===== config.mk =====
export PLATFORM = asap7
export DESIGN_NAME = wir_ctrl_flat
export DESIGN_NICKNAME = d
export VERILOG_FILES = /design/src/rtl/wir_ctrl_pkg.sv /design/src/rtl/wir_ctrl_if.sv /design/src/rtl/wir_ctrl_wir_reg.sv /design/src/rtl/wir_ctrl.sv /design/src/flat_wrapper.sv
export SDC_FILE = /design/constraint.sdc
export NUM_CORES = 1
export LEC_CHECK = 0
export BUFFER_PORTS_ARGS = -buffer_cell BUFx2_ASAP7_75t_R
export CELL_PAD_IN_SITES_DETAIL_PLACEMENT = 2
export CELL_PAD_IN_SITES_GLOBAL_PLACEMENT = 2
export CORE_MARGIN = 1
export CORE_UTILIZATION = 32
export CORNER = TC
export DETAILED_ROUTE_END_ITERATION = 7
export HOLD_SLACK_MARGIN = 3.0
export PLACE_DENSITY = 0.88
export SYNTH_ARGS = -nofsm -noshare
export SYNTH_HDL_FRONTEND = slang
export SYNTH_SLANG_ARGS = --single-unit

===== constraint.sdc =====
# times in ps, capacitances in fF
create_clock -name CLK -period 300 [get_ports CLK]
set_input_delay 45 -clock CLK [delete_from_list [all_inputs] [get_ports CLK]]
set_output_delay 45 -clock CLK [all_outputs]
set_load 5 [all_outputs]

===== src/rtl/wir_ctrl_pkg.sv =====
// Shared WIR constants for the IEEE 1500 wrapper: register width, opcodes,
// capture pattern and the legal-opcode check.
package wrapper_pkg;

  localparam int WIR_W = 3;

  localparam logic [WIR_W-1:0] WS_BYPASS  = 3'd0;
  localparam logic [WIR_W-1:0] WS_EXTEST  = 3'd1;
  localparam logic [WIR_W-1:0] WP_EXTEST  = 3'd2;
  localparam logic [WIR_W-1:0] WS_PRELOAD = 3'd3;
  localparam logic [WIR_W-1:0] WS_INTEST  = 3'd4;

  // Loaded by CaptureWR so a shifted-out WIR always starts with a 1 on WSO.
  localparam logic [WIR_W-1:0] WIR_CAPTURE = 3'b001;

  function automatic logic is_legal(input logic [31:0] code);
    return code <= 32'(WS_INTEST);
  endfunction

endpackage


===== src/rtl/wir_ctrl_if.sv =====
// Serial control/data bundle between the wrapper TAP-side controller and wir_ctrl.
// master drives the wrapper controls, slave (wir_ctrl) returns WSO and decode outputs.
interface wir_ctrl_if #(
  parameter int WIR_W = wrapper_pkg::WIR_W
);

  logic             WSI;
  logic             SelectWIR;
  logic             ShiftWR;
  logic             CaptureWR;
  logic             UpdateWR;
  logic             WPSE;
  logic             wbr_so;
  logic             WSO;
  logic             wse_outputs;
  logic             hold_outputs;
  logic             wpp_sel;
  logic [WIR_W-1:0] instr;
  logic             illegal;
  logic             wpp_done;

  modport master (
    output WSI, SelectWIR, ShiftWR, CaptureWR, UpdateWR, WPSE, wbr_so,
    input  WSO, wse_outputs, hold_outputs, wpp_sel, instr, illegal, wpp_done
  );

  modport slave (
    input  WSI, SelectWIR, ShiftWR, CaptureWR, UpdateWR, WPSE, wbr_so,
    output WSO, wse_outputs, hold_outputs, wpp_sel, instr, illegal, wpp_done
  );

endinterface


===== src/rtl/wir_ctrl_wir_reg.sv =====
// WIR shift and update stages. Capture beats shift beats update; all controls
// are ignored unless the WIR path is selected.
module wir_reg
  import wrapper_pkg::*;
#(
  parameter int WIR_W = wrapper_pkg::WIR_W
) (
  input  logic             CLK,
  input  logic             resetn,
  input  logic             wsi_i,
  input  logic             sel_i,
  input  logic             shift_i,
  input  logic             capture_i,
  input  logic             update_i,
  output logic [WIR_W-1:0] shift_stage_o,
  output logic [WIR_W-1:0] update_stage_o
);

  localparam logic [WIR_W-1:0] CAPTURE_PAT = WIR_W'(WIR_CAPTURE);

  logic [WIR_W-1:0] shift_q;
  logic [WIR_W-1:0] shift_d;
  logic [WIR_W-1:0] update_q;
  logic [WIR_W-1:0] update_d;
  logic [WIR_W-1:0] shifted;

  // WSI enters at the MSB, the LSB moves out toward WSO.
  genvar gi;
  for (gi = 0; gi < WIR_W; gi++) begin : g_shift
    if (gi == WIR_W - 1) begin : g_msb
      assign shifted[gi] = wsi_i;
    end else begin : g_lower
      assign shifted[gi] = shift_q[gi+1];
    end
  end

  always_comb begin
    shift_d  = shift_q;
    update_d = update_q;
    if (sel_i) begin
      if (capture_i) begin
        shift_d = CAPTURE_PAT;
      end else if (shift_i) begin
        shift_d = shifted;
      end else if (update_i) begin
        update_d = shift_q;
      end
    end
  end

  always_ff @(posedge CLK or negedge resetn) begin
    if (!resetn) begin
      shift_q  <= '0;
      update_q <= '0;
    end else begin
      shift_q  <= shift_d;
      update_q <= update_d;
    end
  end

  assign shift_stage_o  = shift_q;
  assign update_stage_o = update_q;

endmodule


===== src/rtl/wir_ctrl.sv =====
// IEEE 1500 WIR controller: instruction decode, WBY, WSO mux and WBR control.
// Optional WP_EXTEST shift-length limiter enabled by defining WPP_SHIFT_CNT_EN.
module wir_ctrl
  import wrapper_pkg::*;
#(
  parameter int WIR_W   = wrapper_pkg::WIR_W,
  parameter int WBR_LEN = 8
) (
  input logic       CLK,
  input logic       resetn,
  wir_ctrl_if.slave wr
);

  localparam logic [WIR_W-1:0] OP_BYPASS  = WIR_W'(WS_BYPASS);
  localparam logic [WIR_W-1:0] OP_EXTEST  = WIR_W'(WS_EXTEST);
  localparam logic [WIR_W-1:0] OP_WPP     = WIR_W'(WP_EXTEST);
  localparam logic [WIR_W-1:0] OP_PRELOAD = WIR_W'(WS_PRELOAD);
  localparam logic [WIR_W-1:0] OP_INTEST  = WIR_W'(WS_INTEST);

  if (WBR_LEN < 1) begin : g_len_chk
    $error("wir_ctrl: WBR_LEN must be at least 1");
  end

  logic [WIR_W-1:0] shift_stage;
  logic [WIR_W-1:0] update_stage;
  logic [WIR_W-1:0] active_op;
  logic             code_legal;
  logic             is_byp;
  logic             is_ext;
  logic             is_wpp;
  logic             is_pre;
  logic             is_int;
  logic             wse_wpp;
  logic             done_pulse;
  logic             wby_q;
  logic             wby_d;

  wir_reg #(
    .WIR_W (WIR_W)
  ) u_wir_reg (
    .CLK            (CLK),
    .resetn         (resetn),
    .wsi_i          (wr.WSI),
    .sel_i          (wr.SelectWIR),
    .shift_i        (wr.ShiftWR),
    .capture_i      (wr.CaptureWR),
    .update_i       (wr.UpdateWR),
    .shift_stage_o  (shift_stage),
    .update_stage_o (update_stage)
  );

  // Undefined codes behave exactly like WS_BYPASS.
  assign code_legal = is_legal(32'(update_stage));
  assign active_op  = code_legal ? update_stage : OP_BYPASS;

  assign is_byp = (active_op == OP_BYPASS);
  assign is_ext = (active_op == OP_EXTEST);
  assign is_wpp = (active_op == OP_WPP);
  assign is_pre = (active_op == OP_PRELOAD);
  assign is_int = (active_op == OP_INTEST);

  always_comb begin
    wby_d = wby_q;
    if (!wr.SelectWIR && is_byp) begin
      if (wr.CaptureWR) begin
        wby_d = 1'b0;
      end else if (wr.ShiftWR) begin
        wby_d = wr.WSI;
      end
    end
  end

  always_ff @(posedge CLK or negedge resetn) begin
    if (!resetn) begin
      wby_q <= 1'b0;
    end else begin
      wby_q <= wby_d;
    end
  end

`ifdef WPP_SHIFT_CNT_EN
  localparam int               CNT_W   = $clog2(WBR_LEN + 1);
  localparam logic [CNT_W-1:0] CNT_MAX = CNT_W'(WBR_LEN);

  logic [CNT_W-1:0] cnt_q;
  logic [CNT_W-1:0] cnt_d;
  logic             done_q;
  logic             done_d;
  logic             cnt_full;

  assign cnt_full = (cnt_q == CNT_MAX);

  // Counter saturates at WBR_LEN; done fires only on the transition into saturation.
  always_comb begin
    cnt_d = '0;
    if (is_wpp && wr.WPSE) begin
      cnt_d = cnt_full ? cnt_q : cnt_q + 1'b1;
    end
    done_d = (cnt_d == CNT_MAX) && !cnt_full;
  end

  always_ff @(posedge CLK or negedge resetn) begin
    if (!resetn) begin
      cnt_q  <= '0;
      done_q <= 1'b0;
    end else begin
      cnt_q  <= cnt_d;
      done_q <= done_d;
    end
  end

  assign wse_wpp    = wr.WPSE & ~cnt_full;
  assign done_pulse = done_q;
`else
  assign wse_wpp    = wr.WPSE;
  assign done_pulse = 1'b0;
`endif

  assign wr.hold_outputs = is_ext | is_wpp | is_int;
  assign wr.wse_outputs  = ((is_ext | is_pre | is_int) & wr.ShiftWR & ~wr.SelectWIR)
                         | (is_wpp & wse_wpp);
  assign wr.wpp_sel      = is_wpp;
  assign wr.instr        = update_stage;
  assign wr.illegal      = ~code_legal;
  assign wr.wpp_done     = done_pulse;

  assign wr.WSO = wr.SelectWIR ? shift_stage[0] : (is_byp ? wby_q : wr.wbr_so);

endmodule


===== src/flat_wrapper.sv =====
// flat-port wrapper written by rule: the top's interface ports become plain ports
module wir_ctrl_flat import wrapper_pkg::*;
#(
  parameter int WIR_W   = wrapper_pkg::WIR_W,
  parameter int WBR_LEN = 8
)
  (CLK, resetn, wr_WSI, wr_SelectWIR, wr_ShiftWR, wr_CaptureWR, wr_UpdateWR, wr_WPSE, wr_wbr_so, wr_WSO, wr_wse_outputs, wr_hold_outputs, wr_wpp_sel, wr_instr, wr_illegal, wr_wpp_done);
  wir_ctrl_if #(.WIR_W(WIR_W)) wr_i ();
  input logic CLK;
  input logic resetn;
  input wire logic [$bits(wr_i.WSI)-1:0] wr_WSI;
  input wire logic [$bits(wr_i.SelectWIR)-1:0] wr_SelectWIR;
  input wire logic [$bits(wr_i.ShiftWR)-1:0] wr_ShiftWR;
  input wire logic [$bits(wr_i.CaptureWR)-1:0] wr_CaptureWR;
  input wire logic [$bits(wr_i.UpdateWR)-1:0] wr_UpdateWR;
  input wire logic [$bits(wr_i.WPSE)-1:0] wr_WPSE;
  input wire logic [$bits(wr_i.wbr_so)-1:0] wr_wbr_so;
  output wire logic [$bits(wr_i.WSO)-1:0] wr_WSO;
  output wire logic [$bits(wr_i.wse_outputs)-1:0] wr_wse_outputs;
  output wire logic [$bits(wr_i.hold_outputs)-1:0] wr_hold_outputs;
  output wire logic [$bits(wr_i.wpp_sel)-1:0] wr_wpp_sel;
  output wire logic [$bits(wr_i.instr)-1:0] wr_instr;
  output wire logic [$bits(wr_i.illegal)-1:0] wr_illegal;
  output wire logic [$bits(wr_i.wpp_done)-1:0] wr_wpp_done;
  assign wr_i.WSI = wr_WSI;
  assign wr_i.SelectWIR = wr_SelectWIR;
  assign wr_i.ShiftWR = wr_ShiftWR;
  assign wr_i.CaptureWR = wr_CaptureWR;
  assign wr_i.UpdateWR = wr_UpdateWR;
  assign wr_i.WPSE = wr_WPSE;
  assign wr_i.wbr_so = wr_wbr_so;
  assign wr_WSO = wr_i.WSO;
  assign wr_wse_outputs = wr_i.wse_outputs;
  assign wr_hold_outputs = wr_i.hold_outputs;
  assign wr_wpp_sel = wr_i.wpp_sel;
  assign wr_instr = wr_i.instr;
  assign wr_illegal = wr_i.illegal;
  assign wr_wpp_done = wr_i.wpp_done;
  wir_ctrl #(.WIR_W(WIR_W), .WBR_LEN(WBR_LEN)) u_core (.CLK(CLK), .resetn(resetn), .wr(wr_i));
endmodule

==> impl_results.md, run 1 <==
* Total Power at 0.000115 W
* WP buf/inv at 1
* Design area at 10.0 sq um
* Register clock-pin slew on the reported worst setup and hold paths at 15 ps
* Count of input and output buffers at 16
* Global route overflow at 0
* Avg Cell Area, Syn at 0.129 sq um
* Avg Vias per Cell at 4.86
* Crit path kind: flop to output pin
* Remaining DRCs at 0
* Row cnt at 17
* Status: finished clean
* Initial Util at 0.334
* M2 wire length at 60 um
* ANT nets after route at 0
* Worst-Margin Slew at 51.7 ps
* Largest net degree at the start of global routing at 9
* Crit path largest cell delay at 76 ps
* DP Area at 9.40 sq um
* PostCTS Resize Cnt at 0
* Nets at 94
* Total track usage at 0.0498
* CTS sink cnt at 7
* CP max-delay cell: DFFASRHQNx1
* Post-Syn Instances at 55
* Final Hold Vio Count at 0
* Vias in the first global route at 620
* Final period utilization at 0.956
* Num CTS Buffers at 3
* Clock power share at 0.204
* Commonest non-fill, non-tap cell in the layout: BUFx2
* Post-route setup TNS at 0 ps
* Via count at 574
* Flop pwr share at 0.273
* Psw at 0.0000464 W
* Register bit total from synthesis at 7
* Htree depth at 1
* Min Tclk post-route at 287 ps
* P_leak at 6.89 nW
* Die H at 6.72 um
* Post-synthesis cell area at 7.12 sq um
* CP Max Fanout at 4
* Post-Place Cells at 110
* Final Setup Violations at 0
* I/O Pins at 18
* Worst relative slew slack at 0.838
* Setup WS post-layout at 13.2 ps
* Hpwl dp at 132 um
* RSZ-0062 raised after global routing: no
* First-pass GRT wire length at 271 um
* Switching share of power at 0.403
* Layout area overhead at 41.0%
* Worst clock skew at 1.27 ps
* Maximum VDD drop at 2.72 mV
* Final WL at 165 um
* Power per cell area at 11,500 nW/um^2
* Crit path DAT at 242 ps
* Fmax at 3490 MHz
* Pre-antenna DRT Iters at 2
* Commonest non-fill, non-tap cells in the layout: 21 x BUFx2, 8 x INVx1, 7 x DFFASRHQNx1, 7 x TIEHIx1, 5 x AND3x1
* Cell variety after synth at 25
* Seq/Total Area, Yosys at 0.373
* M3 WL at 79 um
* Total core area at 21.3 sq um
* Crit path capture type: output pin
* Proportion of layout cells with a drive suffix above 1 at 0.488
* Post-DR wirelength/cell at 1.40 um
* Max cap viols at 0
* Highest routed layer: M5
* Final Max Slew Viols at 0
* Routability cong. at 0.469
* Cell-internal power at 0.0000688 W
* Diode count at 0
* Hold Crit Class: input pin to async pin
* Die W at 6.72 um
* Initial drt markers at 11
* M4 WL at 18 um
* CTS Buffer Depth at 2
* Die footprint at 45.1 sq um
* Required time of the worst setup path at 255 ps
* Crit-path cells: NAND2x2, XNOR2x1, AND3x1, AO221x2, BUFx2
* CTS Root Cell: BUFx2
* Latest clock arrival within the worst-skew pair at 37 ps
* Synthesis Warnings at 1
* Comb power frac at 0.524
* Layout fillers at 150
* Final std cells w/o fill at 118
* DP Worst Slack at 40.5 ps
* CTS tree: done
* Top Family by Delay on Critical Path: flip-flops
* Startpoint type of the worst setup path: flop
==> power groups by stage <==
stage               registers [W]  clock network (W)  logic (W)
floorplan               0.0000331                  0  0.0000437
global placement        0.0000353                  0  0.0000525
detailed placement      0.0000356                  0  0.0000531
CTS                     0.0000315          0.0000236  0.0000609
global route            0.0000318          0.0000252  0.0000629
finish                  0.0000314          0.0000235  0.0000603
==> flip-flops by register name, indices dropped and copies added (netlist names) <==
name / cells
u_core.u_wir_reg.shift_stage_o: 3
u_core.u_wir_reg.update_stage_o: 3
u_core.wby_q: 1
==> what timing repair did <==
item | 4_1_cts | 5_1_grt
setup endpoints to repair | 1 | 0
setup buffers | 3 | 0
hold buffers | 1 | 0
endpoints found under the hold margin | 7 | 0
==> worst reg2reg max path, stage by stage, from the launching register on <==
cell	delay, ps
DFFASRHQNx1	76
NAND2x2	27
XNOR2x1	27
AND4x2	36
AO21x2	17
==> Yosys cell counts (all sizes together) <==
| cell type | count | area (sq um) |
|---|---|---|
| NAND2 | 4 | 0.408 |
| AO21 | 5 | 0.452 |
| AND3 | 5 | 0.437 |
| OR4 | 1 | 0.117 |
| DFFASRHQN | 7 | 2.65 |
| BUF | 2 | 0.219 |
| INV | 10 | 0.525 |
| AO221 | 1 | 0.160 |
| OA21 | 3 | 0.306 |
| AND2 | 2 | 0.175 |
| XNOR2 | 2 | 0.350 |
| AO32 | 1 | 0.117 |
| XOR2 | 1 | 0.160 |
| TIEHI | 1 | 0.0437 |
| OR3 | 1 | 0.0875 |
| NOR2 | 2 | 0.175 |
| TIELO | 1 | 0.0437 |
| OR2 | 1 | 0.117 |
| AND4 | 4 | 0.452 |
| AOI21 | 1 | 0.117 |
==> area by class of cell <==
type	count	area (sq um)	area share
multi-input cells	34	3.63	0.362
flip-flops and latches	7	2.65	0.265
repair buffers	21	1.59	0.158
well taps	34	0.991	0.0988
inverters	10	0.525	0.0523
tie cells	8	0.350	0.0349
clock buffers	4	0.292	0.0291
==> layer usage <==
metal	up-vias	track usage
M3	29	0.0996
M2	308	0.0964
M7	-	0
M1	227	-
M6	0	0
M4	10	0.0262
M5	0	0.0219
==> per-stage QoR <==
step | utilization | hold WS [ps]
global placement | 0.441 | 44.2
floorplan | - | 23.8
finish | 0.471 | 18.0
CTS | 0.471 | 17.6
global route | 0.471 | 16.4
detailed placement | 0.441 | 44.1
==> worst paths after layout <==
| kind | startpoint | endpoint | depth (start not counted) | slack, ps |
|---|---|---|---|---|
| min in group CLK | wr_SelectWIR | u_core.u_wir_reg.shift_stage_o[2] | 2 | 46 |
| min | resetn | u_core.wby_q | 2 | 18 |
| max in group asynchronous | resetn | u_core.u_wir_reg.shift_stage_o[2] | 2 | 267 |
| max reg2reg | u_core.u_wir_reg.update_stage_o[1] | u_core.wby_q | 4 | 101 |
| max | u_core.u_wir_reg.update_stage_o[1] | wr_WSO | 5 | 13 |
| min reg2reg | u_core.u_wir_reg.shift_stage_o[0] | u_core.u_wir_reg.shift_stage_o[0] | 1 | 59 |
==> logic make-up after synthesis <==
| group | Yosys count | share of synthesized area |
|---|---|---|
| AND/OR/NAND/NOR | 20 | 0.277 |
| AO/OA/AOI/OAI | 11 | 0.162 |
| flip-flops | 7 | 0.373 |
| XOR/XNOR | 3 | 0.0717 |
| buffers and inverters | 12 | 0.105 |
| other | 2 | 0.0123 |
(Power assumes the default switching activity.)
==> inputs of run 2 (changes only) <==
CORE_UTILIZATION = 33   (was 32)
PLACE_DENSITY = 0.9   (was 0.88)
SETUP_SLACK_MARGIN = 30.0   (was default)
SYNTH_HIERARCHICAL = 1   (was default)
SYNTH_MINIMUM_KEEP_SIZE = 0   (was default)
==> run 2 against run 1 <==
Utilization up 2.4 points; final area grew 6.3%; die area increased by 0.81%; synthesized cell count grew 5.5%; sequential share of layout area shrank 1.6 points; via count up 5.7%; sequential cell count did not move; register-to-register slack better by 14 ps; worst setup slack barely moved; power is 3.6% higher; critical path type unchanged; highest routed layer unchanged.
==> impl_results.md, run 2 <==
* Status: finished clean
* CP Max Fanout at 6 (+2)
* Crit path capture type: output pin
* Layout fillers at 154 (+2.7%)
* Commonest non-fill, non-tap cell in the layout: BUFx2
* Cell variety after synth at 26 (+4.0%)
* First-pass GRT wire length at 270 um (-0.37%)
* Simple-gate share of the synthesized area at 0.206 (-0.0704)
* I/O Pins at 18 (unchanged)
* Required time of the worst setup path at 255 ps (about the same)
* Crit. path cell count at 5 (unchanged)
* Vias in the first global route at 618 (-0.32%)
* Register clock-pin slew on the reported worst setup and hold paths at 14 ps (about the same)
* Dominant cells by area after synthesis: DFFASRHQNx1 36%, INVx1 8.8%, AND3x1 4.7%
* Commonest cells in the netlist: 15 x INVx1, 7 x DFFASRHQNx1, 4 x AND3x1
* M2 Use GR at 0.0954 (-0.000991)
* CP max-delay cell: DFFASRHQNx1
* Count leader, synth: INVx1
* Setup WS post-layout at 13.2 ps (-0.0220 ps)
* WP buf/inv at 2 (+1)
* Crit-path cells: INVx2, NOR3x1, OR4x1, OA221x2, BUFx6f
* Top Family by Delay on Critical Path: simple AND/OR/NAND/NOR gates
* Asr flop ratio synth at 1.00 (unchanged)
* Avg Cell Area, Syn at 0.128 sq um (-1.1%)
* Crit path DAT at 242 ps (about the same)
* RSZ-0062 raised after global routing: yes
* Final Hold Vio Count at 0 (unchanged)
* Die W at 6.74 um (+0.40%)
* Maximum VDD drop at 3.32 mV (+22%)
* Htree depth at 1 (unchanged)
* P_leak at 7.12 nW (+3.3%)
* Fmax at 3490 MHz (about the same)
* Most Crowded Layer GR: M3
* Post-DR wirelength/cell at 1.31 um (-6.0%)
* Global route overflow at 0 (unchanged)
* CTS Root Cell: BUFx2
* Row cnt at 17 (unchanged)
* Reg2reg path depth at 4 (unchanged)
* Post-synthesis xor/xnor area fraction at 0.0216 (-0.0501)
* Routability cong. at 0.465 (-1.0%)
* Nets at 97 (+3.2%)
* Total core area at 21.6 sq um (+1.2%)
* Post-synthesis compound-gate area fraction at 0.271 (+0.109)
* Capturing point of the worst reg2reg path: u_core/wby_q
* Proportion of layout cells with a drive suffix above 1 at 0.460 (-0.0283)
* Pre-antenna DRT Iters at 2 (unchanged)
* Largest family of logic cells by synthesized area: compound AO/OA/AOI/OAI gates
* Count of input and output buffers at 16 (unchanged)
* Hold Crit Class: input pin to async pin
* Register bit total from synthesis at 7 (unchanged)
* Final Max Slew Viols at 0 (unchanged)
* Final Setup Violations at 0 (unchanged)
* Post-synthesis adder-cell area fraction at 0 (unchanged)
* Latest clock arrival within the worst-skew pair at 37 ps (about the same)
* Via count at 607 (+5.7%)
* CTS tree: done
* Worst R2R Start: u_core/u_wir_reg/update_stage_o[2]
* Remaining DRCs at 0 (unchanged)
* Startpoint type of the worst setup path: flop
* Die footprint at 45.5 sq um (+0.81%)
* Initial drt markers at 15 (+4)
* Initial Util at 0.344 (+0.0104)
* Largest net degree at the start of global routing at 9 (unchanged)
* FF-to-FF setup slack at 115 ps (+14 ps)
* Total track usage at 0.0489 (-0.000886)
* Post-route setup TNS at 0 ps (unchanged)
* DP Worst Slack at 40.2 ps (-0.241 ps)
* Min Tclk post-route at 287 ps (+0.0220 ps)
* Final WL at 159 um (-3.6%)
* Post-synthesis cell area at 7.42 sq um (+4.3%)
* Max cap viols at 0 (unchanged)
* M3 Use GR at 0.0996 (unchanged)
* Die H at 6.74 um (+0.40%)
* Hpwl dp at 131 um (-0.23%)
* Power per cell area at 11,200 nW/um^2 (-2.5%)
* Worst relative slew slack at 0.860 (+0.0213)
* Post-synth top area share at 0.358 (-0.0154)
* Synthesis Warnings at 34 (+33)
* Synth Flop Type: DFFASRHQNx1
* Crit path largest cell delay at 64 ps (-12 ps)
* Diode count at 0 (unchanged)
* Layout area overhead at 43.6%
* Crit path kind: flop to output pin
* Most area-hungry cell type in the Yosys netlist: DFFASRHQNx1
* Commonest non-fill, non-tap cells in the layout: 19 x BUFx2, 11 x INVx1, 7 x DFFASRHQNx1, 7 x TIEHIx1
* Final period utilization at 0.956 (about the same)
* Num CTS Buffers at 3 (unchanged)
* CTS sink cnt at 7 (unchanged)
* ANT nets after route at 0 (unchanged)
* Avg Vias per Cell at 5.02 (+3.1%)
* Worst clock skew at 1.74 ps (+0.474 ps)
* Post-Syn Instances at 58 (+5.5%)
* Grt M4 use at 0.0194 (-0.00680)
* Seq/Total Area, Yosys at 0.358 (-0.0154)
* CTS Buffer Depth at 2 (unchanged)
* Worst-Margin Slew at 44.9 ps (-6.81 ps)
-- run 2: cell types whose count changed after synthesis, sizes merged, moves of 3 or more --
| cell | previous run | this run |
|---|---|---|
| INV | 10 | 16 |
| AND4 | 4 | 1 |
| AND5 | 0 | 3 |
| AO21 | 5 | 2 |
| NAND2 | 4 | 1 |
-- run 2: layer usage --
metal	wire [um]	part of all wire
M2	58	0.36
M3	78	0.49
M4	17	0.11
M5	4	0.025
M6	0	0
M7	0	0
-- run 2: cell families after synthesis --
group / count (synthesis)
buffers and inverters: 18
AND/OR/NAND/NOR: 15
AO/OA/AOI/OAI: 14
flip-flops: 7
other: 3
XOR/XNOR: 1
-- run 2: timing repair --
action	CTS	global route
setup buffers	4	1
resized for setup	9	0
hold buffers	1	0
pin swaps	2	1
endpoints found under the setup margin	2	3
endpoints found under the hold margin	7	0
cloned	0	0
-- run 2: area by class of cell --
type / count / area, sq um / area share
Tie cell: 8 / 0.350 / 0.0328
Multi-Input combinational cell: 30 / 3.70 / 0.347
Sequential cell: 7 / 2.65 / 0.249
Timing Repair Buffer: 22 / 1.88 / 0.176
Tap cell: 34 / 0.991 / 0.0930
Clock buffer: 4 / 0.292 / 0.0274
Inverter: 16 / 0.787 / 0.0739
-- run 2: worst max path at each step --
stage	end	start	slack, ps
2_1_floorplan	wr_WSO	u_core/u_wir_reg/update_stage_o[1]	37
3_3_place_gp	wr_WSO	u_core/u_wir_reg/update_stage_o[1]	45
3_5_place_dp	wr_WSO	u_core/u_wir_reg/update_stage_o[1]	40
4_1_cts	wr_WSO	u_core/u_wir_reg/update_stage_o[0]	13
5_1_grt	wr_WSO	u_core/u_wir_reg/update_stage_o[0]	7
6_report	wr_WSO	u_core/u_wir_reg/update_stage_o[2]	13
-- run 2: stage by stage --
stage,area (sq um),std cells,hold WS [ps],power (W),util
detailed placement,9.62,111,44.1,0.0000861,0.446
floorplan,7.68,63,23.8,0.0000753,-
CTS,10.6,120,17.8,0.000119,0.490
global route,10.7,121,17.4,0.000124,0.494
finish,10.7,121,17.7,0.000119,0.494
global placement,9.62,111,43.8,0.0000854,0.446
-- run 2: power breakdown --
part | leakage (nW) | total (W) | switching (W) | internal, W
Sequential | 1.21 | 0.0000308 | 0.00000328 | 0.0000275
Combinational | 5.63 | 0.0000652 | 0.0000362 | 0.0000291
Clock | 0.273 | 0.0000232 | 0.00000984 | 0.0000134
Total | 7.12 | 0.000119 | 0.0000493 | 0.0000700
==> inputs of run 3 (changes only) <==
CORE_MARGIN = 3   (was 1)
MAX_ROUTING_LAYER = M5   (was default)
==> run 3 against run 2 <==
Count of clock-buffer cells in the layout did not move; worst setup slack improved by 7.6 ps; global-route usage fell by 1.6 points; utilization rose by 4.9 points; sequential power barely moved; highest routed layer unchanged; via count rose by 1.8%; sequential cell count did not move; die area rose to 2.5 times the previous value.
==> impl_results.md, run 3 (synthesis gave the netlist of run 2 again) <==
* Status: finished clean
* Num CTS Buffers at 3 (unchanged)
* Worst-Margin Slew at 48.5 ps (+3.67 ps)
* Final Hold Vio Count at 0 (unchanged)
* CTS sink cnt at 7 (unchanged)
* Crit-path cells: INVx2, NOR3x1, OR4x1, OA221x2, BUFx6f
* Capturing point of the worst reg2reg path: u_core/wby_q
* Hpwl dp at 178 um (+35%)
* Total track usage at 0.0332 (-0.0157)
* I/O Pins at 18 (unchanged)
* CP max-delay cell: DFFASRHQNx1
* Min Tclk post-route at 279 ps (-7.58 ps)
* Row cnt at 16 (-1)
* RSZ-0062 raised after global routing: yes
* Initial drt markers at 8 (-7)
* Pre-antenna DRT Iters at 2 (unchanged)
* Final WL at 234 um (+47%)
* Reg2reg path depth at 5 (+1)
* Power per cell area at 11,400 nW/um^2 (+2.0%)
* Proportion of layout cells with a drive suffix above 1 at 0.495 (+0.0347)
* Routability cong. at 0.521 (+12%)
* Register clock-pin slew on the reported worst setup and hold paths at 14 ps (about the same)
* Critical path origin: u_core/u_wir_reg/update_stage_o[1]
* Commonest non-fill, non-tap cell in the layout: BUFx2
* ANT nets after route at 0 (unchanged)
* Final Setup Violations at 0 (unchanged)
* Final Max Slew Viols at 0 (unchanged)
* Startpoint type of the worst setup path: flop
* Diode count at 0 (unchanged)
* Via count at 618 (+1.8%)
* Total core area at 20.3 sq um (-5.9%)
* Global route overflow at 0 (unchanged)
* Max cap viols at 0 (unchanged)
* Fmax at 3580 MHz (+2.7%)
* Worst clock skew at 1.89 ps (+0.150 ps)
* P_leak at 7.84 nW (+10%)
* Worst R2R Start: u_core/u_wir_reg/update_stage_o[0]
* Post-route setup TNS at 0 ps (unchanged)
* Worst setup path endpoint: wr_WSO
* Latest clock arrival within the worst-skew pair at 37 ps (about the same)
* Layout area overhead at 48.5%
* Avg Vias per Cell at 5.02 (+0.16%)
* CTS tree: done
* Post-DR wirelength/cell at 1.90 um (+45%)
* Die W at 10.7 um (+59%)
* Worst relative slew slack at 0.848 (-0.0115)
* Crit path capture type: output pin
* Final period utilization at 0.931 (-0.0253)
* Commonest non-fill, non-tap cells in the layout: 18 x BUFx2, 10 x INVx1, 8 x BUFx3
* Vias in the first global route at 655 (+6.0%)
* Nets at 101 (+4.1%)
* Die footprint at 115 sq um (+150%)
* Required time of the worst setup path at 255 ps (about the same)
* Layout fillers at 143 (-7.1%)
* Largest net degree at the start of global routing at 9 (unchanged)
* Hold Crit Class: input pin to async pin
* Htree depth at 1 (unchanged)
* Initial Util at 0.366 (+0.0215)
* Crit path kind: flop to output pin
* Count of input and output buffers at 16 (unchanged)
* CP Max Fanout at 3 (-3)
* Die H at 10.7 um (+59%)
* Maximum VDD drop at 3.01 mV (-9.3%)
* CTS Root Cell: BUFx2
* Fin util at 0.543 (+0.0489)
* Total Power at 0.000126 W (+5.4%)
* CTS Buffer Depth at 2 (unchanged)
* FF-to-FF setup slack at 106 ps (-9 ps)
* Crit path DAT at 234 ps (-8 ps)
* Crit path largest cell delay at 64 ps (about the same)
* Remaining DRCs at 0 (unchanged)
* First-pass GRT wire length at 356 um (+32%)
## run 3: cell types whose count changed in the layout (fill, tap and decap cells not counted), sizes merged
| cell | change |
|---|---|
| BUF | +4 |
## run 3: per-layer routing
layer,vias to the layer above,track usage,wire [um]
M1,255,-,-
M4,8,0.0138,22
M6,0,-,0
M7,-,-,0
M2,329,0.0485,94
M5,0,0.0104,7
M3,26,0.0515,110
## run 3: cell type report
class / count / area [sq um] / area share
tap: 32 / 0.933 / 0.0847
sequential: 7 / 2.65 / 0.241
timing repair buffer: 26 / 2.30 / 0.209
inverter: 16 / 0.787 / 0.0714
multi-input combinational: 30 / 3.70 / 0.336
clock buffer: 4 / 0.292 / 0.0265
tie: 8 / 0.350 / 0.0317
## run 3: worst min-delay path by stage
stage | start | end | slack [ps] | depth (start not counted)
after floorplan | resetn | u_core/u_wir_reg/shift_stage_o[0] | 24 | 0
after global placement | resetn | u_core/u_wir_reg/shift_stage_o[0] | 44 | 1
after detailed placement | resetn | u_core/u_wir_reg/shift_stage_o[0] | 44 | 1
after CTS | resetn | u_core/u_wir_reg/shift_stage_o[0] | 18 | 2
after global routing | resetn | u_core/u_wir_reg/shift_stage_o[0] | 17 | 2
final | resetn | u_core/u_wir_reg/shift_stage_o[0] | 18 | 2
## run 3: per-stage QoR
step | worst slack (ps) | cell area, sq um | hold WS, ps | instances
5_1_grt | 12.3 | 11.0 | 17.5 | 123
6_report | 20.7 | 11.0 | 18.1 | 123
3_5_place_dp | 40.5 | 9.56 | 44.0 | 109
4_1_cts | 20.1 | 11.0 | 17.7 | 123
3_3_place_gp | 44.1 | 9.56 | 43.9 | 109
2_1_floorplan | 37.2 | 7.68 | 23.8 | 63
## run 3: critical path, delay by kind of cell, from the launching register on
kind,cells,cell delay (ps)
AND/OR/NAND/NOR,2,65
flip-flops,1,64
buffers and inverters,2,39
AO/OA/AOI/OAI,1,28
## run 3: power by group
group          internal [W]   total, W  switching, W
sequential        0.0000276  0.0000309    0.00000334
combinational     0.0000338  0.0000721     0.0000383
clock             0.0000134  0.0000228    0.00000942
total             0.0000747   0.000126     0.0000511
## run 3: what timing repair did
action	CTS	global route
setup endpoints to repair	3	3
gates resized for setup	11	0
hold buffers	1	0
setup buffers	9	0
pin swaps	5	1
hold endpoints to repair	7	0
